## config.mk

```make
export PLATFORM = ihp-sg13g2
export DESIGN_NAME = sdr_cmd_fsm_flat
export DESIGN_NICKNAME = d
export VERILOG_FILES = /design/src/rtl/sdr_cmd_fsm_pkg.sv /design/src/rtl/sdr_cmd_fsm_if.sv /design/src/rtl/sdr_ref_timer.sv /design/src/rtl/sdr_cmd_fsm.sv /design/src/flat_wrapper.sv
export SDC_FILE = /design/constraint.sdc
export NUM_CORES = 1
export LEC_CHECK = 0
export ABC_AREA = 1
export BUFFER_PORTS_ARGS = -buffer_cell sg13g2_buf_2
export CAP_MARGIN = 5
export CORE_MARGIN = 18
export CORE_UTILIZATION = 35
export DETAILED_ROUTE_END_ITERATION = 10
export PLACE_DENSITY_LB_ADDON = 0.15
export SLEW_MARGIN = 20
export SYNTH_ARGS = -nofsm -noshare
export SYNTH_HDL_FRONTEND = slang
export SYNTH_SLANG_ARGS = --single-unit
export TNS_END_PERCENT = 30
```

## constraint.sdc

```tcl
create_clock -name clk -period 1.4 [get_ports clk]
set_input_delay 0.28 -clock clk [delete_from_list [all_inputs] [get_ports clk]]
set_output_delay 0.28 -clock clk [all_outputs]
set_load 0.05 [all_outputs]
```

## src/rtl/sdr_cmd_fsm_pkg.sv

```systemverilog
// Shared SDR controller definitions: address field layout and the iState/cState encodings
// that the signal-generation stage decodes.
package sdr_cmd_fsm_pkg;

  localparam int unsigned SDR_BA_WIDTH = 2;
  localparam int unsigned SDR_A_WIDTH  = 13;

  // System address layout: {row, bank, column}
  localparam int unsigned CA_LSB = 0;
  localparam int unsigned CA_MSB = 8;
  localparam int unsigned BA_LSB = 9;
  localparam int unsigned BA_MSB = 10;
  localparam int unsigned RA_LSB = 11;
  localparam int unsigned RA_MSB = 23;

  localparam int unsigned SysAddrW = RA_MSB - CA_LSB + 1;

  typedef logic [SysAddrW-1:0] sys_addr_t;

  localparam logic [3:0] i_NOP   = 4'd0;
  localparam logic [3:0] i_PRE   = 4'd1;
  localparam logic [3:0] i_tRP   = 4'd2;
  localparam logic [3:0] i_AR1   = 4'd3;
  localparam logic [3:0] i_tRFC1 = 4'd4;
  localparam logic [3:0] i_AR2   = 4'd5;
  localparam logic [3:0] i_tRFC2 = 4'd6;
  localparam logic [3:0] i_MRS   = 4'd7;
  localparam logic [3:0] i_tMRD  = 4'd8;
  localparam logic [3:0] i_ready = 4'd9;

  localparam logic [3:0] c_idle   = 4'd0;
  localparam logic [3:0] c_ACTIVE = 4'd1;
  localparam logic [3:0] c_tRCD   = 4'd2;
  localparam logic [3:0] c_READA  = 4'd3;
  localparam logic [3:0] c_cl     = 4'd4;
  localparam logic [3:0] c_rdata  = 4'd5;
  localparam logic [3:0] c_WRITEA = 4'd6;
  localparam logic [3:0] c_wdata  = 4'd7;
  localparam logic [3:0] c_AR     = 4'd8;
  localparam logic [3:0] c_tRFC   = 4'd9;

  // Counter preload for a wait state that follows a 1-cycle command, so that the
  // command-to-command spacing equals n_clk (wait state lasts n_clk-1 cycles).
  function automatic int unsigned wait_load(input int unsigned n_clk);
    return n_clk - 2;
  endfunction

endpackage

```

## src/rtl/sdr_cmd_fsm_if.sv

```systemverilog
// Request/response bus between the AXI4-Lite front end (master) and the command FSM (slave).
interface sdr_cmd_fsm_if;
  import sdr_cmd_fsm_pkg::*;

  logic      sys_req;
  logic      sys_rw;
  sys_addr_t sys_A_in;
  logic      sys_ack;
  sys_addr_t sys_A;
  logic      sys_wr_ready;
  logic      sys_rd_valid;

  modport master (
    output sys_req,
    output sys_rw,
    output sys_A_in,
    input  sys_ack,
    input  sys_A,
    input  sys_wr_ready,
    input  sys_rd_valid
  );

  modport slave (
    input  sys_req,
    input  sys_rw,
    input  sys_A_in,
    output sys_ack,
    output sys_A,
    output sys_wr_ready,
    output sys_rd_valid
  );

endinterface

```

## src/rtl/sdr_ref_timer.sv

```systemverilog
// Auto-refresh interval timer: raises a pending refresh every REF_INTERVAL cycles and flags
// a sticky overrun when a tick arrives before the previous refresh was taken.
module sdr_ref_timer #(
  parameter int unsigned REF_INTERVAL = 780
) (
  input  logic clk,
  input  logic reset,
  input  logic en_i,
  input  logic clr_i,
  output logic ref_req_o,
  output logic ref_overrun_o
);

  localparam int unsigned CntW = (REF_INTERVAL > 1) ? $clog2(REF_INTERVAL) : 1;

  logic [CntW-1:0] cnt_q, cnt_d;
  logic            pend_q, pend_d;
  logic            ovr_q, ovr_d;
  logic            tick;

  always_comb begin
    tick   = en_i && (cnt_q == CntW'(REF_INTERVAL - 1));
    cnt_d  = cnt_q;
    if (en_i) begin
      cnt_d = tick ? '0 : cnt_q + 1'b1;
    end
    ovr_d  = ovr_q | (tick & pend_q);
    // A clear consumes the coincident tick as well, since the requester sees pend_q | tick.
    pend_d = clr_i ? 1'b0 : (pend_q | tick);
  end

  assign ref_req_o     = pend_q | tick;
  assign ref_overrun_o = ovr_q;

  always_ff @(posedge clk) begin
    if (reset) begin
      cnt_q  <= '0;
      pend_q <= 1'b0;
      ovr_q  <= 1'b0;
    end else begin
      cnt_q  <= cnt_d;
      pend_q <= pend_d;
      ovr_q  <= ovr_d;
    end
  end

endmodule

```

## src/rtl/sdr_cmd_fsm.sv

```systemverilog
// SDRAM controller sequencing stage: power-up init sequence, per-access command FSM with
// post-access guard, request latching and refresh scheduling.
module sdr_cmd_fsm
  import sdr_cmd_fsm_pkg::*;
#(
  parameter int unsigned NUM_CLK_WAIT  = 20000,
  parameter int unsigned NUM_CLK_tRP   = 2,
  parameter int unsigned NUM_CLK_tRFC  = 7,
  parameter int unsigned NUM_CLK_tMRD  = 2,
  parameter int unsigned NUM_CLK_tRCD  = 2,
  parameter int unsigned NUM_CLK_CL    = 2,
  parameter int unsigned NUM_CLK_tWR   = 2,
  parameter int unsigned NUM_CLK_BURST = 4,
  parameter int unsigned REF_INTERVAL  = 780
) (
  input  logic           clk,
  input  logic           reset,
  sdr_cmd_fsm_if.slave   sys,
  output logic           sys_init_done,
  output logic           ref_overrun,
  output logic [3:0]     iState,
  output logic [3:0]     cState
);

  localparam int unsigned IcW = ($clog2(NUM_CLK_WAIT) > 8) ? $clog2(NUM_CLK_WAIT) : 8;

  localparam logic [IcW-1:0] WaitLoad  = IcW'(NUM_CLK_WAIT - 1);
  localparam logic [IcW-1:0] TrpLoadI  = IcW'(wait_load(NUM_CLK_tRP));
  localparam logic [IcW-1:0] TrfcLoadI = IcW'(wait_load(NUM_CLK_tRFC));
  localparam logic [IcW-1:0] TmrdLoadI = IcW'(wait_load(NUM_CLK_tMRD));

  localparam logic [7:0] TrcdLoad  = 8'(wait_load(NUM_CLK_tRCD));
  localparam logic [7:0] ClLoad    = 8'(wait_load(NUM_CLK_CL));
  localparam logic [7:0] RdataLoad = 8'(NUM_CLK_BURST - 1);
  localparam logic [7:0] WdataLoad = 8'(wait_load(NUM_CLK_BURST));
  localparam logic [7:0] TrfcLoad  = 8'(wait_load(NUM_CLK_tRFC));
  // Guard = number of idle cycles before the next decision; the decision cycle is the last one.
  localparam logic [7:0] RdGuard   = 8'(NUM_CLK_tRP - 1);
  localparam logic [7:0] WrGuard   = 8'(NUM_CLK_tWR + NUM_CLK_tRP - 1);

  logic [3:0]     istate_q, istate_d;
  logic [IcW-1:0] icnt_q, icnt_d;
  logic [3:0]     cstate_q, cstate_d;
  logic [7:0]     ccnt_q, ccnt_d;
  logic [7:0]     guard_q, guard_d;
  logic           rw_q, rw_d;
  sys_addr_t      addr_q, addr_d;
  logic           ack_q, ack_d;
  logic           wr_q, rd_q, done_q;
  logic           ref_req, ref_clr;

  sdr_ref_timer #(
    .REF_INTERVAL (REF_INTERVAL)
  ) u_ref_timer (
    .clk           (clk),
    .reset         (reset),
    .en_i          (istate_q == i_ready),
    .clr_i         (ref_clr),
    .ref_req_o     (ref_req),
    .ref_overrun_o (ref_overrun)
  );

  always_comb begin
    istate_d = istate_q;
    icnt_d   = icnt_q;
    case (istate_q)
      i_NOP: begin
        if (icnt_q == '0) istate_d = i_PRE;
        else              icnt_d   = icnt_q - 1'b1;
      end
      i_PRE: begin
        istate_d = i_tRP;
        icnt_d   = TrpLoadI;
      end
      i_tRP: begin
        if (icnt_q == '0) istate_d = i_AR1;
        else              icnt_d   = icnt_q - 1'b1;
      end
      i_AR1: begin
        istate_d = i_tRFC1;
        icnt_d   = TrfcLoadI;
      end
      i_tRFC1: begin
        if (icnt_q == '0) istate_d = i_AR2;
        else              icnt_d   = icnt_q - 1'b1;
      end
      i_AR2: begin
        istate_d = i_tRFC2;
        icnt_d   = TrfcLoadI;
      end
      i_tRFC2: begin
        if (icnt_q == '0) istate_d = i_MRS;
        else              icnt_d   = icnt_q - 1'b1;
      end
      i_MRS: begin
        istate_d = i_tMRD;
        icnt_d   = TmrdLoadI;
      end
      i_tMRD: begin
        if (icnt_q == '0) istate_d = i_ready;
        else              icnt_d   = icnt_q - 1'b1;
      end
      i_ready: istate_d = i_ready;
      default: begin
        istate_d = i_NOP;
        icnt_d   = WaitLoad;
      end
    endcase
  end

  always_comb begin
    cstate_d = cstate_q;
    ccnt_d   = ccnt_q;
    guard_d  = guard_q;
    rw_d     = rw_q;
    addr_d   = addr_q;
    ack_d    = 1'b0;
    ref_clr  = 1'b0;
    if (istate_q == i_ready) begin
      case (cstate_q)
        c_idle: begin
          if (guard_q != '0) begin
            guard_d = guard_q - 1'b1;
          end else if (ref_req) begin
            cstate_d = c_AR;
            ref_clr  = 1'b1;
          end else if (sys.sys_req) begin
            cstate_d = c_ACTIVE;
            addr_d   = sys.sys_A_in;
            rw_d     = sys.sys_rw;
            ack_d    = 1'b1;
          end
        end
        c_ACTIVE: begin
          cstate_d = c_tRCD;
          ccnt_d   = TrcdLoad;
        end
        c_tRCD: begin
          if (ccnt_q == '0) cstate_d = rw_q ? c_READA : c_WRITEA;
          else              ccnt_d   = ccnt_q - 1'b1;
        end
        c_READA: begin
          cstate_d = c_cl;
          ccnt_d   = ClLoad;
        end
        c_cl: begin
          if (ccnt_q == '0) begin
            cstate_d = c_rdata;
            ccnt_d   = RdataLoad;
          end else begin
            ccnt_d = ccnt_q - 1'b1;
          end
        end
        c_rdata: begin
          if (ccnt_q == '0) begin
            cstate_d = c_idle;
            guard_d  = RdGuard;
          end else begin
            ccnt_d = ccnt_q - 1'b1;
          end
        end
        c_WRITEA: begin
          cstate_d = c_wdata;
          ccnt_d   = WdataLoad;
        end
        c_wdata: begin
          if (ccnt_q == '0) begin
            cstate_d = c_idle;
            guard_d  = WrGuard;
          end else begin
            ccnt_d = ccnt_q - 1'b1;
          end
        end
        c_AR: begin
          cstate_d = c_tRFC;
          ccnt_d   = TrfcLoad;
        end
        c_tRFC: begin
          if (ccnt_q == '0) begin
            cstate_d = c_idle;
            guard_d  = '0;
          end else begin
            ccnt_d = ccnt_q - 1'b1;
          end
        end
        default: begin
          cstate_d = c_idle;
          guard_d  = '0;
        end
      endcase
    end
  end

  always_ff @(posedge clk) begin
    if (reset) begin
      istate_q <= i_NOP;
      icnt_q   <= WaitLoad;
      cstate_q <= c_idle;
      ccnt_q   <= '0;
      guard_q  <= '0;
      rw_q     <= 1'b0;
      addr_q   <= '0;
      ack_q    <= 1'b0;
      wr_q     <= 1'b0;
      rd_q     <= 1'b0;
      done_q   <= 1'b0;
    end else begin
      istate_q <= istate_d;
      icnt_q   <= icnt_d;
      cstate_q <= cstate_d;
      ccnt_q   <= ccnt_d;
      guard_q  <= guard_d;
      rw_q     <= rw_d;
      addr_q   <= addr_d;
      ack_q    <= ack_d;
      wr_q     <= (cstate_d == c_WRITEA) || (cstate_d == c_wdata);
      rd_q     <= (cstate_d == c_rdata);
      done_q   <= (istate_d == i_ready);
    end
  end

  assign sys.sys_ack      = ack_q;
  assign sys.sys_A        = addr_q;
  assign sys.sys_wr_ready = wr_q;
  assign sys.sys_rd_valid = rd_q;
  assign sys_init_done    = done_q;
  assign iState           = istate_q;
  assign cState           = cstate_q;

endmodule

```

## src/flat_wrapper.sv

```systemverilog
// flat-port wrapper written by rule: the top's interface ports become plain ports
module sdr_cmd_fsm_flat import sdr_cmd_fsm_pkg::*;
#(
  parameter int unsigned NUM_CLK_WAIT  = 20000,
  parameter int unsigned NUM_CLK_tRP   = 2,
  parameter int unsigned NUM_CLK_tRFC  = 7,
  parameter int unsigned NUM_CLK_tMRD  = 2,
  parameter int unsigned NUM_CLK_tRCD  = 2,
  parameter int unsigned NUM_CLK_CL    = 2,
  parameter int unsigned NUM_CLK_tWR   = 2,
  parameter int unsigned NUM_CLK_BURST = 4,
  parameter int unsigned REF_INTERVAL  = 780
)
  (clk, reset, sys_init_done, ref_overrun, iState, cState, sys_sys_req, sys_sys_rw, sys_sys_A_in, sys_sys_ack, sys_sys_A, sys_sys_wr_ready, sys_sys_rd_valid);
  sdr_cmd_fsm_if sys_i ();
  input  logic clk;
  input  logic reset;
  output logic sys_init_done;
  output logic ref_overrun;
  output logic [3:0] iState;
  output logic [3:0] cState;
  input wire logic [$bits(sys_i.sys_req)-1:0] sys_sys_req;
  input wire logic [$bits(sys_i.sys_rw)-1:0] sys_sys_rw;
  input wire logic [$bits(sys_i.sys_A_in)-1:0] sys_sys_A_in;
  output wire logic [$bits(sys_i.sys_ack)-1:0] sys_sys_ack;
  output wire logic [$bits(sys_i.sys_A)-1:0] sys_sys_A;
  output wire logic [$bits(sys_i.sys_wr_ready)-1:0] sys_sys_wr_ready;
  output wire logic [$bits(sys_i.sys_rd_valid)-1:0] sys_sys_rd_valid;
  assign sys_i.sys_req = sys_sys_req;
  assign sys_i.sys_rw = sys_sys_rw;
  assign sys_i.sys_A_in = sys_sys_A_in;
  assign sys_sys_ack = sys_i.sys_ack;
  assign sys_sys_A = sys_i.sys_A;
  assign sys_sys_wr_ready = sys_i.sys_wr_ready;
  assign sys_sys_rd_valid = sys_i.sys_rd_valid;
  sdr_cmd_fsm #(.NUM_CLK_WAIT(NUM_CLK_WAIT), .NUM_CLK_tRP(NUM_CLK_tRP), .NUM_CLK_tRFC(NUM_CLK_tRFC), .NUM_CLK_tMRD(NUM_CLK_tMRD), .NUM_CLK_tRCD(NUM_CLK_tRCD), .NUM_CLK_CL(NUM_CLK_CL), .NUM_CLK_tWR(NUM_CLK_tWR), .NUM_CLK_BURST(NUM_CLK_BURST), .REF_INTERVAL(REF_INTERVAL)) u_core (.clk(clk), .reset(reset), .sys(sys_i), .sys_init_done(sys_init_done), .ref_overrun(ref_overrun), .iState(iState), .cState(cState));
endmodule
```

==> results.yml, run 1 <==
detailed_routing:
  drtAntennaViolNets: 0
  metal3_length_um: 6080
  metal2_length_um: 7890
  wl_um: 14500
  drcViolationCount: 0
  drt_iter0_markers: 207
  first_pass_iters: 4
  num_vias: 3841
  avgRoutedWirePerCell_um: 18.6
  wl_metal4_um: 500
  post_drt_via_cell_ratio: 4.93
final_layout:
  nNetsFinal: 794
  post-route-util: 0.526
  syn2layout_area_growth_pct: 45.2
  num_antenna_cells: 0
  fin_cells: 779
  drive_above_1_share: 0.227
placement:
  portBuffers: 64
  dp_slack_ns: -0.0878
  place_inst: 691
  hpwl_um: 10600
  place.gp.congestion: 0.504
power:
  p_sw_mw: 0.844
  intPower_mw: 4.95
  power_frac_clock: 0.448
  total_power_mw: 5.79
  switching_share: 0.146
  p_comb_frac: 0.021
  ir_drop_mv: 8.19
  powerDensity_nw_per_um2: 547
  seq_power_share: 0.531
  p_leak_nw: 657
critical_path:
  reg2reg_depth: 18
  cp-end-kind: "flip-flop"
  arrival_ns: 1.70
  crit_family: "buffers and inverters"
  crit_chain: "inv_2 -> nand2_2 -> nor2_2 -> buf_1 -> nand2b_1 -> buf_1 -> buf_1 -> buf_1 -> buf_1 -> buf_1 -> buf_1 -> buf_2 -> buf_1 -> buf_1 -> buf_1 -> nand2b_2 -> nand2_2 -> a21oi_2"
  cp.buffers_inverters: 12
  path_depth: 18
  crit_fanout: 2
  crit_path_frequent_cell: "buf_1"
  cpPeakStageDelay_ns: 0.18
  critPathKind: "flip-flop to flip-flop"
  r2r_end: "u_core.guard_q[4]$_SDFFE_PP0P_"
  rr_startpoint: "u_core.guard_q[0]$_SDFFE_PP0P_"
  cp-startpoint: "u_core.guard_q[0]$_SDFFE_PP0P_"
  start_kind: "flip-flop"
  r2r_setup_slack_ns: -0.12
  cp_slowest_cell: "dfrbpq_2"
  required_ns: 1.58
logic_synthesis:
  post_synth.cell_area_avg_um2: 15.0
  synth_cells: 485
  ys_ff_latch: 80
  synth_ff_type: "dfrbpq_1"
  yosysWarningCount: 1
  synthesis.area_um2: 7300
  synth_seq_area_share: 0.537
  yosysUniqueCellTypes: 31
timing:
  max_freq_mhz: 657
  finalMaxSlewViolations: 0
  relSlewSlack: 0.898
  fin_crit_ns: 1.52
  worstMarginPinSlew_ns: 0.255
  setup_slack_ns: -0.123
  rsz0062_at_grt: "yes"
  drv_fanout: 1
  finalSetupTns_ns: -1.56
  finalSetupViolCount: 36
  fin_skew_ns: 0.0186
  hold_viol: 0
  fin_crit_sh: 1.09
clock_network:
  cts_sinks: 80
  clk_latency_ns: 0.30
  clk_pin_slew_worst_paths_ns: 0.03
  cts_buffer_depth: 2
  cts_buffers: 17
  postCtsHoldBufs: 0
  htree_num_levels: 4
  cts_tree: "built"
  root_buffer: "buf_8"
worst_hold_path:
  holdPathEnd: "u_core.sys.sys_A[9]$_SDFFE_PP0P_"
  hold-path-cell-count: 3
  hold_path.class: "input pin to flip-flop"
  min_from: "sys_sys_A_in[9]"
flow_run:
  cap_violations: 0
floorplan:
  io_pins: 65
  fp.dieW_um: 180
  start_util: 0.362
  num_rows: 37
  taps: 0
  chipHeight_um: 180
  coreArea_um2: 20100
  dieArea_um2: 32500
global_route:
  grt_max_degree: 17
  grt_remaining_overflow: 0
  grt_antenna_before_repair: 0
  first_global_vias: 3956
  grt_pass1_wl_um: 23400
  grt_util_all_layers: 0.0617
outcome:
  violations: "fanout limit, setup timing"
  status: "complete, but fails checks"
==> stage by stage <==
| stage | area, µm² | hold WS, ns |
|---|---|---|
| finish | 10600 | 0.184 |
| global route | 10600 | 0.136 |
| CTS | 10400 | 0.169 |
| detailed placement | 8990 | 0.277 |
| global placement | 8990 | 0.274 |
| floorplan | 7930 | 0.259 |
==> cells in the mapped netlist, drive strengths merged, types with 3 or more instances <==
master | count | area share
inv | 81 | 0.061
dfrbpq | 80 | 0.54
a21oi | 64 | 0.080
nand2 | 52 | 0.054
o21ai | 50 | 0.062
nor2 | 47 | 0.048
nor3 | 19 | 0.026
buf | 16 | 0.020
nand3 | 15 | 0.019
nand2b | 11 | 0.014
a22oi | 10 | 0.015
nor2b | 10 | 0.012
xnor2 | 10 | 0.020
nand4 | 6 | 0.0090
and2 | 3 | 0.0037
nor4 | 3 | 0.0060
==> how the worst max path moves through the flow <==
stage | to | slack, ns
3_3_place_gp | u_core.sys.sys_A[6]$_SDFFE_PP0P_ | -0.05
6_report | u_core.guard_q[4]$_SDFFE_PP0P_ | -0.12
5_1_grt | u_core.guard_q[4]$_SDFFE_PP0P_ | -0.20
4_1_cts | u_core.icnt_q[14]$_SDFFE_PP1P_ | -0.04
3_5_place_dp | u_core.sys.sys_A[4]$_SDFFE_PP0P_ | -0.09
2_1_floorplan | u_core.icnt_q[14]$_SDFFE_PP1P_ | -0.13
==> registers in the layout, summed over array words and instances (netlist names), 4 cells and up <==
signal,count
u_core.sys.sys_A,24
u_core.icnt_q,15
u_core.u_ref_timer.cnt_q,10
u_core.ccnt_q,8
u_core.guard_q,8
u_core.cState,4
u_core.iState,4
==> layout make-up <==
| class | instances | area (µm²) |
|---|---|---|
| fill | 1173 | 9540 |
| tie | 80 | 581 |
| inverter | 81 | 461 |
| sequential | 80 | 3930 |
| multi-input combinational | 307 | 2950 |
| timing repair buffer | 199 | 1820 |
| clock buffer | 32 | 858 |
==> cell families after synthesis <==
| kind of cell | count (synthesis) | synth area share |
|---|---|---|
| DFF | 80 | 0.537 |
| AOI/OAI and AO/OA | 127 | 0.162 |
| other | 1 | 0.000995 |
| buffers and inverters | 97 | 0.0811 |
| xor gates and xnor gates | 11 | 0.0219 |
| and+or+nand+nor | 169 | 0.197 |
==> layout by cell type, fill, tap and decap left out, drive strengths merged, types with 15 or more instances in the layout <==
cell      n
buf     231
inv      81
tiehi    80
dfrbpq   80
a21oi    64
nand2    52
o21ai    50
nor2     47
nor3     19
nand3    15
==> routing by layer <==
layer / vias to the layer above / part of all wire / track usage
Metal5: - / 0 / 0
Metal4: 0 / 0.035 / 0.00287
Metal3: 76 / 0.42 / 0.0950
Metal2: 1617 / 0.55 / 0.157
Metal1: 2148 / - / -
==> what timing repair did <==
item                                    CTS  global route
gates resized for setup                  28            49
gates cloned                              0             0
pin swaps                                11            27
endpoints found under the setup margin   54            66
endpoints found under the hold margin     0             0
setup buffers                            49            18
==> worst min-delay path: cells and delay by family <==
family,cells,cell delay [ns]
buffers and inverters,1,0.06
AOI/OAI and AO/OA,2,0.11
==> power by group through the flow <==
stage                     clock network [mW]  logic [mW]  registers (mW)
final                                   2.60       0.123            3.07
after global routing                    2.76       0.138            3.07
after global placement                     0       0.114            3.10
after CTS                               2.66       0.118            3.07
after detailed placement                   0       0.114            3.10
after floorplan                            0      0.0614            3.10
No activity file was read; power rests on OpenSTA's default activity.
==> inputs of run 2 (changes only) <==
--- a/config.mk
+++ b/config.mk
@@ -10,6 +10,7 @@
 export CAP_MARGIN = 5
 export CORE_MARGIN = 18
 export CORE_UTILIZATION = 35
+export CTS_CLUSTER_DIAMETER = 200
 export DETAILED_ROUTE_END_ITERATION = 10
 export PLACE_DENSITY_LB_ADDON = 0.15
 export SLEW_MARGIN = 20
==> constraint.sdc (replaced) <==
create_clock -name clk -period 1.9 [get_ports clk]
set_input_delay 0.38 -clock clk [delete_from_list [all_inputs] [get_ports clk]]
set_output_delay 0.38 -clock clk [all_outputs]
set_load 0.05 [all_outputs]
==> run 2 against run 1 <==
Compared with the run above:
- the run ends with fanout limit unresolved
- via count decreased by 11%
- count of clock-buffer cells in the layout shrank 15
- highest routed layer unchanged
- critical path type unchanged
- clock skew shrank 0.011 ns
- largest cell class unchanged
- wire length is 8.7% lower
- sequential share of layout area up 4.7 points
- sequential cell count did not move
==> results.yml, run 2 (synthesis results as in run 1) <==
timing:
  fin_skew_ns: 0.00750
  finalSetupViolCount: 0
  relSlewSlack: 0.814
  fin_crit_ns: 1.69
  fin_crit_sh: 0.887
  setup_slack_ns: 0.214
  drv_fanout: 1
  max_freq_mhz: 593
  hold_ws_ns: 0.249
  finalMaxSlewViolations: 0
  worstMarginPinSlew_ns: 0.467
  finalSetupTns_ns: 0
  hold_viol: 0
power:
  total_power_mw: 4.14
  powerDensity_nw_per_um2: 441
  ir_drop_mv: 3.74
  p_leak_nw: 715
detailed_routing:
  num_vias: 3419
  first_pass_iters: 4
  drt_iter0_markers: 140
  drtAntennaViolNets: 0
  wl_um: 13200
  avgRoutedWirePerCell_um: 19.8
  post_drt_via_cell_ratio: 5.12
  drcViolationCount: 0
final_layout:
  num_antenna_cells: 0
  seq_area_um2: 3920
  mostFrequentLayoutCells: "dfrbpq_1, tiehi, inv_1"
  multi_input_area_um2: 2780
  largest_register_ffs: 24
  syn2layout_area_growth_pct: 28.5
  nNetsFinal: 698
  fillers: 1255
  final_area_um2: 9380
  drive_above_1_share: 0.151
floorplan:
  chipHeight_um: 180
  num_rows: 37
  coreArea_um2: 20100
  io_pins: 65
  start_util: 0.362
  taps: 0
  dieArea_um2: 32500
  fp.dieW_um: 180
global_route:
  grt_antenna_before_repair: 0
  grt_pass1_wl_um: 21100
  first_global_vias: 3529
  grt_util_all_layers: 0.0564
  grt_remaining_overflow: 0
  grt_max_degree: 17
clock_network:
  root_buffer: "buf_8"
  cts_sinks: 80
  clk_pin_slew_worst_paths_ns: 0.03
  cts_buffer_depth: 2
  htree_num_levels: 4
  cts_buffers: 17
  clk_latency_ns: 0.30
  cts_tree: "built"
critical_path:
  cp-end-kind: "flip-flop"
  cp_slowest_cell: "dfrbpq_1"
  start_kind: "flip-flop"
  cpPeakStageDelay_ns: 0.19
  required_ns: 2.07
  crit_fanout: 8
  arrival_ns: 1.85
  crit_chain: "inv_1 -> nand2_1 -> nor2_1 -> nand2b_1 -> nor2_1 -> nand2b_1 -> nor4_2 -> buf_1 -> nand4_1 -> buf_1 -> buf_2 -> a21oi_1"
  crit_family: "simple AND/OR/NAND/NOR gates"
  cp.buffers_inverters: 4
  critPathKind: "flip-flop to flip-flop"
placement:
  place.gp.congestion: 0.498
  dp_slack_ns: 0.133
  hpwl_um: 10400
  portBuffers: 64
  place_area_um2: 8600
worst_hold_path:
  hold_path.class: "input pin to flip-flop"
outcome:
  status: "complete, but fails checks"
  violations: "fanout limit"
flow_run:
  cap_violations: 0
-- run 2: changes by cell type in the layout (fill, tap and decap cells not counted), sizes merged --
cell | previous run | this run
buf | 231 | 120
-- run 2: repair_timing --
item / in CTS / in global routing
setup endpoints to repair: 0 / 21
setup buffers: 0 / 2
hold buffers: 0 / 0
resized for setup: 0 / 4
-- run 2: path summary, 6_finish.rpt --
path              cells past startpoint  slack [ns]                         startpoint                                 to
setup / recovery                     12        0.21     u_core.guard_q[0]$_SDFFE_PP0P_  u_core.sys.sys_A[21]$_SDFFE_PP0P_
hold / removal                        2        0.25                              reset        u_core.iState[2]$_SDFF_PP0_
setup reg to reg                     12        0.21     u_core.guard_q[0]$_SDFFE_PP0P_  u_core.sys.sys_A[21]$_SDFFE_PP0P_
hold reg to reg                       2        0.28  u_core.sys.sys_A[20]$_SDFFE_PP0P_  u_core.sys.sys_A[20]$_SDFFE_PP0P_
-- run 2: cell type report --
type	count	area share
Inverter	81	0.0474
Timing Repair Buffer	103	0.0960
Tie cell	80	0.0619
Sequential cell	80	0.418
Multi-Input combinational cell	307	0.297
Clock buffer	17	0.0799
-- run 2: per-layer routing --
layer   track usage  share of wire  up-vias  wire (µm)
Metal5            0              0        -          0
Metal4            0         0.0076        0        100
Metal3       0.0915           0.45       25       5980
Metal2        0.140           0.54     1456       7130
Metal1            -              -     1938          -
-- run 2: power by group --
part	total [mW]	switching [mW]	internal, mW
Combinational	0.0788	0.0504	0.0283
Clock	1.79	0.536	1.26
Sequential	2.27	0.00324	2.26
-- run 2: metrics by stage --
step / cells / util
after CTS: 666 / 0.464
after global placement: 649 / 0.427
after floorplan: 564 / -
after detailed placement: 649 / 0.427
final: 668 / 0.466
after global routing: 668 / 0.466
==> inputs of run 3 (changes only) <==
--- a/config.mk
+++ b/config.mk
@@ -6,10 +6,11 @@
 export NUM_CORES = 1
 export LEC_CHECK = 0
 export ABC_AREA = 1
+export ABC_CLOCK_PERIOD_IN_PS = 1900
 export BUFFER_PORTS_ARGS = -buffer_cell sg13g2_buf_2
 export CAP_MARGIN = 5
 export CORE_MARGIN = 18
-export CORE_UTILIZATION = 35
+export CORE_UTILIZATION = 61
 export CTS_CLUSTER_DIAMETER = 200
 export DETAILED_ROUTE_END_ITERATION = 10
 export PLACE_DENSITY_LB_ADDON = 0.15
==> run 3 against run 2 <==
Compared with the run above:
- the run still ends with fanout limit unresolved
- largest cell class unchanged
- non-clock buffer count rose by 9
- wire length shrank 1.6%
- final cell count rose by 1.3%
- critical endpoint is now u_core.icnt_q[0]$_SDFFE_PP1P_
- setup slack lost 0.040 ns
==> results.yml, run 3 (synthesis results as in run 1) <==
outcome:
  status: "complete, but fails checks"
  violations: "fanout limit"
power:
  power_frac_clock: 0.310
  p_sw_mw: 0.471
  p_leak_nw: 206
  p_comb_frac: 0.023
  total_power_mw: 3.39
  powerDensity_nw_per_um2: 373
  ir_drop_mv: 6.03
  switching_share: 0.139
  intPower_mw: 2.92
  seq_power_share: 0.667
detailed_routing:
  post_drt_via_cell_ratio: 5.36
  drcViolationCount: 0
  avgRoutedWirePerCell_um: 19.2
  wl_um: 13000
  num_vias: 3632
  first_pass_iters: 4
  metal3_length_um: 5240
  drtAntennaViolNets: 0
  metal2_length_um: 7250
  drt_iter0_markers: 173
  wl_metal4_um: 505
timing:
  fin_crit_sh: 0.908
  drv_fanout: 1
  finalSetupViolCount: 0
  fin_skew_ns: 0.00701
  relSlewSlack: 0.827
  max_freq_mhz: 579
  hold_viol: 0
  finalMaxSlewViolations: 0
  fin_crit_ns: 1.73
  rsz0062_at_grt: "yes"
  worstMarginPinSlew_ns: 0.433
clock_network:
  cts_tree: "built"
  clk_pin_slew_worst_paths_ns: 0.03
  cts_buffer_depth: 2
  postCtsHoldBufs: 0
  htree_num_levels: 4
  clk_latency_ns: 0.34
  cts_sinks: 80
  cts_buffers: 17
  root_buffer: "buf_4"
global_route:
  grt_remaining_overflow: 0
  grt_antenna_before_repair: 0
  grt_max_degree: 17
  first_global_vias: 3597
  grt_pass1_wl_um: 21000
  grt_util_all_layers: 0.0860
final_layout:
  num_antenna_cells: 0
  fillers: 492
  syn2layout_area_growth_pct: 24.5
  largest_register_ffs: 24
  drive_above_1_share: 0.152
  mostFrequentLayoutCells: "inv_1, dfrbpq_1, tiehi"
  nNetsFinal: 707
  final_area_um2: 9080
critical_path:
  cp_slowest_cell: "nand3_1"
  crit_fanout: 6
  cpPeakStageDelay_ns: 0.23
  arrival_ns: 1.94
  critPathKind: "flip-flop to flip-flop"
  start_kind: "flip-flop"
  required_ns: 2.11
  crit_family: "simple AND/OR/NAND/NOR gates"
  cp.buffers_inverters: 1
  cp-end-kind: "flip-flop"
  crit_chain: "nor2_2 -> nand3_1 -> nor3_2 -> nand3_1 -> nor3_2 -> nand2b_2 -> nand2_2 -> nand2_2 -> nor2_2 -> buf_2 -> a22oi_1"
flow_run:
  cap_violations: 0
floorplan:
  chipHeight_um: 145
  dieArea_um2: 21100
  coreArea_um2: 11500
  start_util: 0.633
  taps: 0
  io_pins: 65
  fp.dieW_um: 145
  num_rows: 28
placement:
  hpwl_um: 10100
  portBuffers: 64
  place.gp.congestion: 0.535
  place_area_um2: 8550
worst_hold_path:
  hold_path.class: "input pin to flip-flop"
-- run 3: worst paths after layout --
check | from | end | slack (ns) | depth (start not counted)
worst min register to register | u_core.sys.sys_A[10]$_SDFFE_PP0P_ | u_core.sys.sys_A[10]$_SDFFE_PP0P_ | 0.29 | 2
worst max register to register | u_core.icnt_q[0]$_SDFFE_PP1P_ | u_core.icnt_q[0]$_SDFFE_PP1P_ | 0.17 | 11
worst max-delay path | u_core.icnt_q[0]$_SDFFE_PP1P_ | u_core.icnt_q[0]$_SDFFE_PP1P_ | 0.17 | 11
worst min-delay path | reset | u_core.iState[2]$_SDFF_PP0_ | 0.22 | 2
-- run 3: final cells by class --
type                    count  area [µm²]  share of cell area
repair buffers            112         965               0.106
flip-flops and latches     80        3920               0.431
multi-input cells         307        2780               0.306
clock buffers              17         392              0.0431
tie cells                  80         581              0.0639
inverters                  81         443              0.0487
-- run 3: what timing repair did --
action / 4_1_cts / 5_1_grt
endpoints found under the setup margin: 0 / 39
setup buffers: 0 / 17
resized for setup: 0 / 4
-- run 3: power groups by stage --
stage	clock [mW]	sequential, mW	combinational (mW)
after floorplan	0	2.28	0.0453
after global placement	0	2.29	0.0732
after detailed placement	0	2.29	0.0738
after CTS	1.07	2.26	0.0742
after global routing	1.14	2.26	0.0884
final	1.05	2.26	0.0781
-- run 3: metrics by stage --
stage / utilization / hold slack (ns) / TNS [ns] / setup WS [ns] / instances
floorplan: - / 0.259 / 0 / 0.294 / 564
global placement: 0.741 / 0.275 / 0 / 0.226 / 643
detailed placement: 0.741 / 0.279 / 0 / 0.148 / 643
CTS: 0.775 / 0.211 / 0 / 0.134 / 660
global route: 0.788 / 0.190 / -0.0966 / -0.0360 / 677
finish: 0.788 / 0.220 / 0 / 0.174 / 677
-- run 3: metal layers --
metal,global-route usage,up-vias,part of all wire
Metal1,-,1949,-
Metal2,0.230,1591,0.56
Metal3,0.127,92,0.40
Metal4,0,0,0.039
Metal5,0,-,0
